## src/rtl/counter_seq_ctrl_pkg.sv

```systemverilog
// Shared constants for the counter sequencer: state encoding and state width.
package counter_seq_ctrl_pkg;

  localparam int unsigned STATE_W = 2;

  localparam logic [STATE_W-1:0] ST_IDLE = 2'd0;
  localparam logic [STATE_W-1:0] ST_RUN  = 2'd1;
  localparam logic [STATE_W-1:0] ST_DONE = 2'd2;

endpackage

```

## src/rtl/counter_seq_ctrl_eq_cmp.sv

```systemverilog
// Equality comparator used for the terminal-count match.
module eq_cmp #(
  parameter int unsigned BUS_WIDTH = 8
) (
  input  logic [BUS_WIDTH-1:0] a,
  input  logic [BUS_WIDTH-1:0] b,
  output logic                 eq
);

  assign eq = (a == b);

endmodule

```

## src/rtl/counter_seq_ctrl.sv

```systemverilog
// Sequencer for a reset-less loadable up-counter: parks it at base, runs it to limit, reports tick/done.
// COUNTER_SEQ_AUTO_RELOAD_EN selects periodic reload instead of one-shot completion.
module counter_seq_ctrl
  import counter_seq_ctrl_pkg::*;
#(
  parameter int unsigned BUS_WIDTH = 8
) (
  input  logic                 clk,
  input  logic                 rst,
  input  logic                 start,
  input  logic                 stop,
  input  logic [BUS_WIDTH-1:0] base,
  input  logic [BUS_WIDTH-1:0] limit,
  input  logic [BUS_WIDTH-1:0] cnt,
  output logic                 st,
  output logic [BUS_WIDTH-1:0] X,
  output logic                 busy,
  output logic                 tick,
  output logic                 done
);

  logic [STATE_W-1:0]   state_q;
  logic [STATE_W-1:0]   state_d;
  logic [BUS_WIDTH-1:0] base_q;
  logic [BUS_WIDTH-1:0] limit_q;
  logic                 match;
  logic                 capture;
  logic                 tick_d;

  eq_cmp #(.BUS_WIDTH(BUS_WIDTH)) u_match (
    .a  (cnt),
    .b  (limit_q),
    .eq (match)
  );

  // Next state, counter load control and capture strobe
  always_comb begin
    state_d = state_q;
    st      = 1'b1;
    X       = base_q;
    capture = 1'b0;
    tick_d  = 1'b0;
    case (state_q)
      ST_IDLE: begin
        X = base;
        if (start && !stop) begin
          state_d = ST_RUN;
          capture = 1'b1;
        end
      end
      ST_RUN: begin
        st = match;
        if (stop) begin
          state_d = ST_IDLE;
        end else if (match) begin
          tick_d = 1'b1;
`ifndef COUNTER_SEQ_AUTO_RELOAD_EN
          state_d = ST_DONE;
`endif
        end
      end
      ST_DONE: begin
        if (stop) begin
          state_d = ST_IDLE;
        end else if (start) begin
          state_d = ST_RUN;
          capture = 1'b1;
        end
      end
      default: state_d = ST_IDLE;
    endcase
  end

  // State, captured operands and registered status
  always_ff @(posedge clk or posedge rst) begin
    if (rst) begin
      state_q <= ST_IDLE;
      base_q  <= '0;
      limit_q <= '0;
      busy    <= 1'b0;
      tick    <= 1'b0;
      done    <= 1'b0;
    end else begin
      state_q <= state_d;
      if (capture) begin
        base_q  <= base;
        limit_q <= limit;
      end
      busy <= (state_d == ST_RUN);
      tick <= tick_d;
`ifdef COUNTER_SEQ_AUTO_RELOAD_EN
      done <= 1'b0;
`else
      done <= (state_d == ST_DONE);
`endif
    end
  end

endmodule
```

## config.mk

```make
export PLATFORM = ihp-sg13g2
export DESIGN_NAME = counter_seq_ctrl
export DESIGN_NICKNAME = d
export VERILOG_FILES = /design/src/rtl/counter_seq_ctrl_pkg.sv /design/src/rtl/counter_seq_ctrl_eq_cmp.sv /design/src/rtl/counter_seq_ctrl.sv
export SDC_FILE = /design/constraint.sdc
export NUM_CORES = 1
export LEC_CHECK = 0
export BUFFER_PORTS_ARGS = -buffer_cell sg13g2_buf_4
export CORE_AREA = 17 17 80 83
export DETAILED_ROUTE_END_ITERATION = 16
export DIE_AREA = 0 0 97 100
export PLACE_DENSITY = 0.83
export SYNTH_ARGS = -nofsm -noshare
export SYNTH_HDL_FRONTEND = slang
export SYNTH_HIERARCHICAL = 1
export SYNTH_SLANG_ARGS = --single-unit
export TNS_END_PERCENT = 10
```

## constraint.sdc

```tcl
create_clock -name clk -period 1.2 [get_ports clk]
set_input_delay 0.06 -clock clk [delete_from_list [all_inputs] [get_ports clk]]
set_output_delay 0.06 -clock clk [all_outputs]
set_load 0.02 [all_outputs]
```

==> results of run 1 <==
## kinds of logic after synthesis
group           share of synthesized area (%)
compound gates                           1.20
xor+xnor                                 6.97
buf+inv                                  2.18
flops                                    55.9
mux                                      26.8
simple gates                             6.97
## synthesized netlist by cell type
cell type / number
sg13g2_a21oi_1: 1
sg13g2_a22oi_1: 1
sg13g2_and2_1: 1
sg13g2_buf_8: 1
sg13g2_dfrbpq_1: 19
sg13g2_inv_1: 1
sg13g2_inv_2: 1
sg13g2_mux2_1: 18
sg13g2_mux2_2: 6
sg13g2_nand2b_1: 2
sg13g2_nand4_1: 2
sg13g2_nor2_1: 3
sg13g2_nor2_2: 1
sg13g2_nor2b_1: 2
sg13g2_nor3_2: 1
sg13g2_xnor2_1: 8
## stage by stage
stage | utilization, % | total power, mW | cells
after CTS | 60.6 | 1.53 | 116
after detailed placement | 59.3 | 1.32 | 110
final | 61.1 | 1.52 | 117
after global placement | 59.3 | 1.31 | 110
after floorplan | - | 1.19 | 68
after global routing | 61.1 | 1.59 | 117
## state kept, by name (all words and copies together), names as in the netlist
register	cells
limit_q	8
done	1
base_q	8
tick	1
state_q	1
## cell type report
type / count / area share (%)
clock inverters: 1 / 0.236
flip-flops and latches: 19 / 40.4
inverters: 2 / 0.551
multi-input cells: 46 / 30.3
clock buffers: 5 / 1.97
repair buffers: 44 / 26.5
## worst max-delay path: cells and delay by family (launching register included)
kind                   cells  cell delay (ns)
XOR/XNOR                   1             0.10
flip-flops                 1             0.21
buffers and inverters      1             0.11
AND/OR/NAND/NOR            3             0.36
## where the power goes
part / internal (mW) / switching (mW)
clock: 0.0852 / 0.129
combinational: 0.192 / 0.100
sequential: 0.976 / 0.0401
## repair_timing
item	in CTS	in global routing
gates resized for setup	0	0
hold buffers	0	1
endpoints found under the hold margin	0	2
## per-layer routing
metal	up-vias	part of all wire, %
Metal5	-	0
Metal4	0	0.25
Metal3	2	46
Metal2	270	54
Metal1	350	-
## worst max path at each step
stage	from	to	cells past startpoint
6_report	limit_q[2]	st	5
2_1_floorplan	state_q[0]	limit_q[6]	3
3_5_place_dp	state_q[0]	limit_q[2]	3
5_1_grt	limit_q[6]	st	5
3_3_place_gp	state_q[0]	limit_q[1]	3
4_1_cts	limit_q[3]	st	5
==> implementation parameters, run 1 <==
Parameter                              Value

Routing
  Detail Route Metal4 WL ... ~8 um
  Drt via density ... ~5.3
  Wire length reported by the detailed router ... around 3200 um
  Pre-antenna DRT Iters ... 3
  Iteration-0 DRC count of the detailed router ... 34
  Routed WL per cell ... approximately 27 um
  Metal3 Routed Length ... 1460 um
  Wl on Metal2 ... around 1700 um
  Total number of vias ... between 600 and 700
  Number of antenna-violating nets in the routed design ... 0
  DRC errors left ... 0

Worst setup path
  Critical path required time ... 1.14 ns
  CP Data Arrival Time ... 0.97 ns
  Cell-by-cell trace of the critical path ... xnor2_1 -> nand4_1 -> nor2_1 -> nand2b_1 -> buf_4
  Delay of the slowest critical-path stage ... between 0.2 and 0.25 ns
  Critical Setup Path Class ... reg -> out
  Cell at the slowest stage of the critical path ... sg13g2_dfrbpq_1
  Reg2reg path depth ... 3
  Endpoint of the lowest-slack register-to-register path ... limit_q[2]
  Flop2flop setup slack ... 0.26 ns
  Critical path startpoint category ... flop
  Crit Path Max Fanout ... 3
  Endpoint class of the critical path ... output pin
  Startpoint of the lowest-slack register-to-register path ... state_q[0]

Placement
  Hpwl dp ... 2610 um
  Cell area after placement ... between 2000 and 2500 um2
  Routability congestion estimate ... roughly 0.52
  Port-buffer cells ... 39
  Setup slack at placement ... between 0.2 and 0.3 ns

STA
  Setup slack after layout ... 0.166 ns
  Number of failing hold endpoints at the final stage ... 0
  Transition at the pin with the smallest max-transition slack ... about 0.24 ns
  Setup repair after global routing missed its margin ... no
  Worst clock skew ... 0.00333 ns
  Maximum clock rate ... 0.967 GHz
  Hold Slack ... between 0.06 and 0.07 ns
  Part of the cycle the worst path needs ... a little under nine tenths
  Final sum of negative setup slack ... 0 ns
  Number of max-fanout violations in the final report ... 0
  # setup viols final ... 0
  Number of pins with negative max-slew slack in the final report ... 0
  Final period demand of the worst path ... just over 1 ns
  Tightest slew margin relative to the limit ... between 90% and 100%

Synth
  Net count after synthesis ... 96
  Count of different cell masters after synthesis ... 16
  Top cell type by total area after synthesis ... sg13g2_dfrbpq_1
  Portion of synthesized cell area occupied by the leading cell type ... a little under three fifths
  Post-synthesis instance total ... 68
  Synthesized area divided by synthesized cell count ... ~24 um2
  Sequential area share after synthesis ... approximately 56%
  Number of synthesis warnings ... 4
  Synth Cell Area ... between 1500 and 2000 um2
  Flip-flop and latch count after synthesis ... 19
  Leading cell types by total area after synthesis ... sg13g2_dfrbpq_1 (56%), sg13g2_mux2_1 (20%), sg13g2_mux2_2 (7.2%), sg13g2_xnor2_1 (7.0%), sg13g2_buf_8 (1.4%)

Floorplan
  Io pins ... 40
  Width of the die ... between 90 and 100 um
  Placeable core area ... about 3800 um2
  Number of core rows ... 16
  Number of tap instances ... 0
  Initial Util ... 44.1%
  Vertical die dimension ... 100 um
  Total die area ... between 9000 and 10000 um2

Job
  Max-cap check violation count ... 0

Global route
  GRT Metal4 Usage ... 0%
  Global route hottest layer ... Metal2
  Metal2 track demand over resource ... between 10 and 15%
  Maximum number of pins on one net before global-route repair ... 9
  Overall global routing resource usage ... roughly 5%
  Number of global-route vias before repair ... about 700
  GR Util Metal3 ... about 8%
  Wire length of the first global-routing pass ... 4930 um
  Grt total ovfl ... 0
  Number of antenna violations at the first check in global routing ... 0

Cells and area
  Final instance area ... between 2000 and 2500 um2
  Number of inserted filler cells in the final layout ... approximately 190
  Synth-to-layout area growth ... 38.3%
  Most frequent cells in the layout ... sg13g2_buf_4 (39), sg13g2_dfrbpq_1 (19), sg13g2_mux2_1 (18)
  Post-layout nets ... about 150
  Antenna Diode Count ... 0
  Multi-input combinational cell area ... 699 um2
  Share of layout cells above drive strength 1 ... 45.3%
  Commonest non-fill, non-tap cell in the layout ... sg13g2_buf_4
  Area taken by flip-flops and latches ... roughly 930 um2

Hold path
  Worst hold path type ... in -> reg
  Endpoint with the worst hold slack ... limit_q[6]
  Hold depth ... 2
  Start point of the worst min-delay path ... limit[6]

Power
  Pwr per Cell Area ... ~660 nW/um2
  Leak ... ~110 nW
  Worst VDD drop ... 4350 uV

Clock network
  Cts bufs inserted ... 5
  CTS tree ... built
  Setup bufs post-CTS ... 0
  Clock transition at the register clock pins on the worst setup and hold paths after CTS ... 0.05 ns
  Clock Latency Late Sink ... approximately 0.18 ns
  Deepest level of the CTS H-tree ... 2
  Max Root-Sink Buffers ... 2
  Number of sinks handled by clock tree synthesis ... 19
  Clock root cell ... sg13g2_buf_2

Status
  Outcome ... completed
(Power assumes the default switching activity.)
==> run 2, diff against run 1 <==
- clock period: 1.2 -> 1.3 ns (I/O delays scaled with it)
==> implementation parameters, run 2 (synthesis results as in run 1) <==
Parameter                              Value

STA
  # setup viols final ... 0
  Number of max-fanout violations in the final report ... 0
  Final period demand of the worst path ... ~1.0 ns
  Tightest slew margin relative to the limit ... 90.2%
  Transition at the pin with the smallest max-transition slack ... approximately 0.24 ns
  Part of the cycle the worst path needs ... between 80% and 90%
  Maximum clock rate ... around 0.96 GHz
  Hold Slack ... about 0.06 ns
  Final sum of negative setup slack ... 0 ns
  Setup repair after global routing missed its margin ... no
  Number of failing hold endpoints at the final stage ... 0
  Worst clock skew ... between 0.004 and 0.005 ns
  Number of pins with negative max-slew slack in the final report ... 0

Routing
  Drt via density ... ~5.2
  Total number of vias ... 610
  Number of antenna-violating nets in the routed design ... 0
  DRC errors left ... 0
  Pre-antenna DRT Iters ... 3
  Wire length reported by the detailed router ... around 3100 um
  Routed WL per cell ... between 20 and 30 um
  Iteration-0 DRC count of the detailed router ... 21

Clock network
  Deepest level of the CTS H-tree ... 2
  Post-cts sizing count ... 0
  Setup bufs post-CTS ... 0
  Max Root-Sink Buffers ... 2
  CTS tree ... built
  Number of sinks handled by clock tree synthesis ... 19
  Clock Latency Late Sink ... between 0.15 and 0.2 ns
  Clock transition at the register clock pins on the worst setup and hold paths after CTS ... ~0.060 ns
  Clock root cell ... sg13g2_buf_2
  Cts bufs inserted ... 5

Cells and area
  Number of inserted filler cells in the final layout ... 183
  Commonest non-fill, non-tap cell in the layout ... sg13g2_buf_4
  Top Registers ... base_q x8, limit_q x8
  Post-layout nets ... 146
  Synth-to-layout area growth ... 38.3%
  Most frequent cells in the layout ... sg13g2_buf_4 (39), sg13g2_dfrbpq_1 (19), sg13g2_mux2_1 (18)
  Antenna Diode Count ... 0
  Final standard cell utilization of the core ... between 60 and 70%
  Share of layout cells above drive strength 1 ... 45.3%

Floorplan
  Number of core rows ... 16
  Total die area ... between 9000 and 10000 um2
  Vertical die dimension ... about 100 um
  Io pins ... 40
  Number of tap instances ... 0
  Placeable core area ... 3770 um2
  Initial Util ... between 40% and 50%
  Width of the die ... between 90 and 100 um

Power
  Cell-internal power ... 1.16 mW
  Pwr per Cell Area ... approximately 600 nW/um2
  Clock share of power ... about 14%
  Sequential Power Share ... about two thirds
  Combinational share of power ... between 10% and 20%
  Leak ... between 100 and 150 nW
  Share of total power consumed by net switching ... around 18%
  Worst VDD drop ... 2040 uV
  Switching pwr ... roughly 0.25 mW

Status
  Outcome ... completed

Worst setup path
  Endpoint class of the critical path ... output pin
  CP Data Arrival Time ... 0.98 ns
  Start point of the critical path ... limit_q[3]
  Startpoint of the lowest-slack register-to-register path ... state_q[0]
  Critical Setup Path Class ... reg -> out
  Critical path startpoint category ... flop
  Crit Path Max Fanout ... 3
  Critical path required time ... around 1.2 ns
  Flop2flop setup slack ... ~0.37 ns

Global route
  Maximum number of pins on one net before global-route repair ... 9
  Wire length of the first global-routing pass ... around 4900 um
  Grt total ovfl ... 0
  Number of global-route vias before repair ... approximately 700
  Number of antenna violations at the first check in global routing ... 0
  Overall global routing resource usage ... 5.04%

Placement
  Port-buffer cells ... 39
  Hpwl dp ... 2600 um
  Routability congestion estimate ... around 0.52

Hold path
  Worst hold path type ... in -> reg
  Start point of the worst min-delay path ... start

Job
  Max-cap check violation count ... 0
run 2: cell counts in the layout (fill, tap and decap cells not counted):
No cell type changed its count.
run 2: worst max-delay path, cell delays in order, from the launching register on:
cell and delay (ns):
sg13g2_dfrbpq_1 0.20, sg13g2_xnor2_1 0.10, sg13g2_nand4_1 0.14, sg13g2_nor2_1 0.13, sg13g2_nand2b_1 0.12, sg13g2_buf_4 0.11
run 2: cell type report:
type / count / area (um2) / share of cell area (%)
Clock inverter: 1 / 5.44 / 0.236
Clock buffer: 5 / 45.4 / 1.97
Multi-Input combinational cell: 46 / 699 / 30.3
Timing Repair Buffer: 44 / 611 / 26.5
Sequential cell: 19 / 931 / 40.4
Inverter: 2 / 12.7 / 0.551
run 2: metal layers:
layer / wire, um / global-route usage, % / vias up / share of wire [%]
Metal5: 0 / 0 / - / 0
Metal4: 8 / 0 / 0 / 0.26
Metal3: 1480 / 7.86 / 2 / 47
Metal2: 1640 / 13.1 / 259 / 52
Metal1: - / - / 349 / -
run 2: worst paths after layout:
path / to / depth (start not counted)
max in group asynchronous: base_q[5] / 3
worst min-delay path: state_q[0] / 3
worst max-delay path: st / 5
min in group asynchronous: base_q[6] / 2
worst max register to register: limit_q[4] / 3
worst min register to register: base_q[0] / 1
run 2: power by group through the flow:
stage / combinational [mW] / sequential, mW / clock (mW)
floorplan: 0.161 / 0.939 / 0
global placement: 0.267 / 0.945 / 0
detailed placement: 0.273 / 0.948 / 0
CTS: 0.273 / 0.938 / 0.204
global route: 0.293 / 0.943 / 0.230
finish: 0.269 / 0.937 / 0.198
run 2: metrics by stage:
stage	cells	cell area (um2)	power (mW)	setup WS [ns]
final	117	2300	1.40	0.259
after global routing	117	2300	1.47	0.107
after CTS	116	2290	1.42	0.229
after detailed placement	110	2240	1.22	0.377
after global placement	110	2240	1.21	0.409
after floorplan	68	1670	1.10	0.352
run 2: what timing repair did:
| action | CTS | global route |
|---|---|---|
| endpoints found under the setup margin | 0 | 0 |
| hold buffers | 0 | 1 |
| endpoints found under the hold margin | 0 | 2 |
==> run 3, diff against run 2 <==
- clock period: 1.3 -> 1 ns (I/O delays scaled with it)
==> implementation parameters, run 3 (synthesis results as in run 1) <==
Parameter                              Value

Status
  Outcome ... completed

Power
  Sequential Power Share ... 66.2%
  Pwr per Cell Area ... between 700 and 800 nW/um2
  Leak ... roughly 110 nW
  Cell-internal power ... between 1.5 and 2 mW
  Switching pwr ... about 0.33 mW
  Clock share of power ... around 14%
  Worst VDD drop ... approximately 4700 uV
  Share of total power consumed by net switching ... between 15 and 20%
  Combinational share of power ... roughly a fifth

Worst setup path
  Crit Path Max Fanout ... 3
  Endpoint class of the critical path ... output pin
  Reg2reg path depth ... 6
  Critical path required time ... 0.95 ns
  Critical Setup Path Class ... reg -> out
  Count of buffer and inverter cells on the critical path ... 1
  Critical path startpoint category ... flop
  Cell-by-cell trace of the critical path ... xnor2_1 -> nand4_1 -> nor2_2 -> nand2b_2 -> buf_8
  Cell at the slowest stage of the critical path ... sg13g2_dfrbpq_2
  CP Data Arrival Time ... approximately 0.93 ns
  Startpoint of the lowest-slack register-to-register path ... limit_q[1]
  Endpoint of the lowest-slack register-to-register path ... tick
  CP delay by family, top ... simple AND/OR/NAND/NOR gates
  Delay of the slowest critical-path stage ... 0.20 ns
  Total stage count of the critical path ... 5
  Flop2flop setup slack ... around 0.080 ns

Cells and area
  Commonest non-fill, non-tap cell in the layout ... sg13g2_buf_4
  Antenna Diode Count ... 0
  Final standard cell utilization of the core ... between 60 and 70%
  Most frequent cells in the layout ... sg13g2_buf_4 (38), sg13g2_mux2_1 (18), sg13g2_dfrbpq_1 (13)
  Share of layout cells above drive strength 1 ... 53.7%
  Synth-to-layout area growth ... 43.1%
  Top Registers ... base_q x8, limit_q x8
  Post-layout nets ... 150

Global route
  Overall global routing resource usage ... between 5 and 6%
  Number of antenna violations at the first check in global routing ... 0
  Wire length of the first global-routing pass ... around 5000 um
  Maximum number of pins on one net before global-route repair ... 9
  Grt total ovfl ... 0
  Number of global-route vias before repair ... 747

Routing
  Drt via density ... 5.38
  Number of antenna-violating nets in the routed design ... 0
  DRC errors left ... 0
  Routed WL per cell ... 27.2 um
  Wire length reported by the detailed router ... approximately 3300 um
  Total number of vias ... approximately 650
  Pre-antenna DRT Iters ... 2
  Iteration-0 DRC count of the detailed router ... 50

STA
  Setup repair after global routing missed its margin ... yes
  Final period demand of the worst path ... 0.978 ns
  # setup viols final ... 0
  Number of failing hold endpoints at the final stage ... 0
  Maximum clock rate ... 1.02 GHz
  Part of the cycle the worst path needs ... 97.8%
  Tightest slew margin relative to the limit ... 92.8%
  Number of max-fanout violations in the final report ... 0
  Transition at the pin with the smallest max-transition slack ... roughly 0.18 ns
  Hold Slack ... 0.0464 ns
  Worst clock skew ... ~0.0048 ns
  Number of pins with negative max-slew slack in the final report ... 0

Clock network
  Cts bufs inserted ... 5
  Max Root-Sink Buffers ... 2
  Clock transition at the register clock pins on the worst setup and hold paths after CTS ... 0.06 ns
  Deepest level of the CTS H-tree ... 2
  Number of sinks handled by clock tree synthesis ... 19
  Clock Latency Late Sink ... around 0.19 ns
  CTS tree ... built
  Clock root cell ... sg13g2_buf_2

Floorplan
  Placeable core area ... 3770 um2
  Total die area ... 9700 um2
  Number of core rows ... 16
  Vertical die dimension ... roughly 100 um
  Initial Util ... around 44%
  Io pins ... 40
  Width of the die ... 97 um
  Number of tap instances ... 0

Placement
  Port-buffer cells ... 39
  Hpwl dp ... between 2000 and 3000 um
  Routability congestion estimate ... ~0.52

Hold path
  Start point of the worst min-delay path ... start
  Endpoint with the worst hold slack ... state_q[0]
  Hold depth ... 3
  Worst hold path type ... in -> reg

Job
  Max-cap check violation count ... 0
==> run 3: power groups by stage <==
stage	clock network, mW	logic (mW)	registers, mW
final	0.257	0.371	1.23
after floorplan	0	0.209	1.22
after global placement	0	0.349	1.23
after global routing	0.294	0.402	1.24
after CTS	0.264	0.366	1.22
after detailed placement	0	0.355	1.23
==> run 3: worst reg2reg max path: cells and delay by family, from the launching register on <==
kind | cells | stage delay, ns
xor gates and xnor gates | 1 | 0.08
DFF | 1 | 0.20
and+or+nand+nor | 4 | 0.44
buffers and inverters | 1 | 0.08
==> run 3: final cells by class <==
| class | instances | area [um2] |
|---|---|---|
| sequential | 19 | 942 |
| inverter | 2 | 12.7 |
| clock inverter | 1 | 5.44 |
| timing repair buffer | 48 | 671 |
| clock buffer | 5 | 45.4 |
| multi-input combinational | 46 | 708 |
| fill | 188 | 1390 |
==> run 3: metal layers <==
layer   part of all wire [%]  track usage (%)  routed length, um
Metal5                     0                0                  0
Metal4                  0.58                0                 19
Metal3                    46             8.47               1530
Metal2                    53             12.9               1740
==> run 3: worst max path at each step <==
stage | startpoint | endpoint | slack [ns]
after CTS | limit_q[6] | st | -0.03
after global placement | limit_q[0] | tick | 0.16
after floorplan | state_q[0] | limit_q[6] | 0.05
after global routing | limit_q[0] | st | -0.05
after detailed placement | limit_q[6] | tick | 0.13
final | limit_q[1] | st | 0.02
==> run 3: per-stage QoR <==
| stage | std cells | setup TNS [ns] | cell area (um2) | total power [mW] | worst slack [ns] |
|---|---|---|---|---|---|
| after floorplan | 68 | 0 | 1670 | 1.43 | 0.0517 |
| after global placement | 110 | 0 | 2240 | 1.58 | 0.159 |
| after detailed placement | 110 | 0 | 2240 | 1.59 | 0.135 |
| after CTS | 118 | -0.0305 | 2330 | 1.85 | -0.0305 |
| after global routing | 121 | -0.0529 | 2380 | 1.93 | -0.0529 |
| final | 121 | 0 | 2380 | 1.86 | 0.0221 |
==> run 3: timing repair <==
item,4_1_cts,5_1_grt
gates cloned,0,0
hold buffers,1,0
pin swaps,1,3
endpoints found under the hold margin,2,0
endpoints found under the setup margin,9,1
gates resized for setup,0,9
setup buffers,1,3
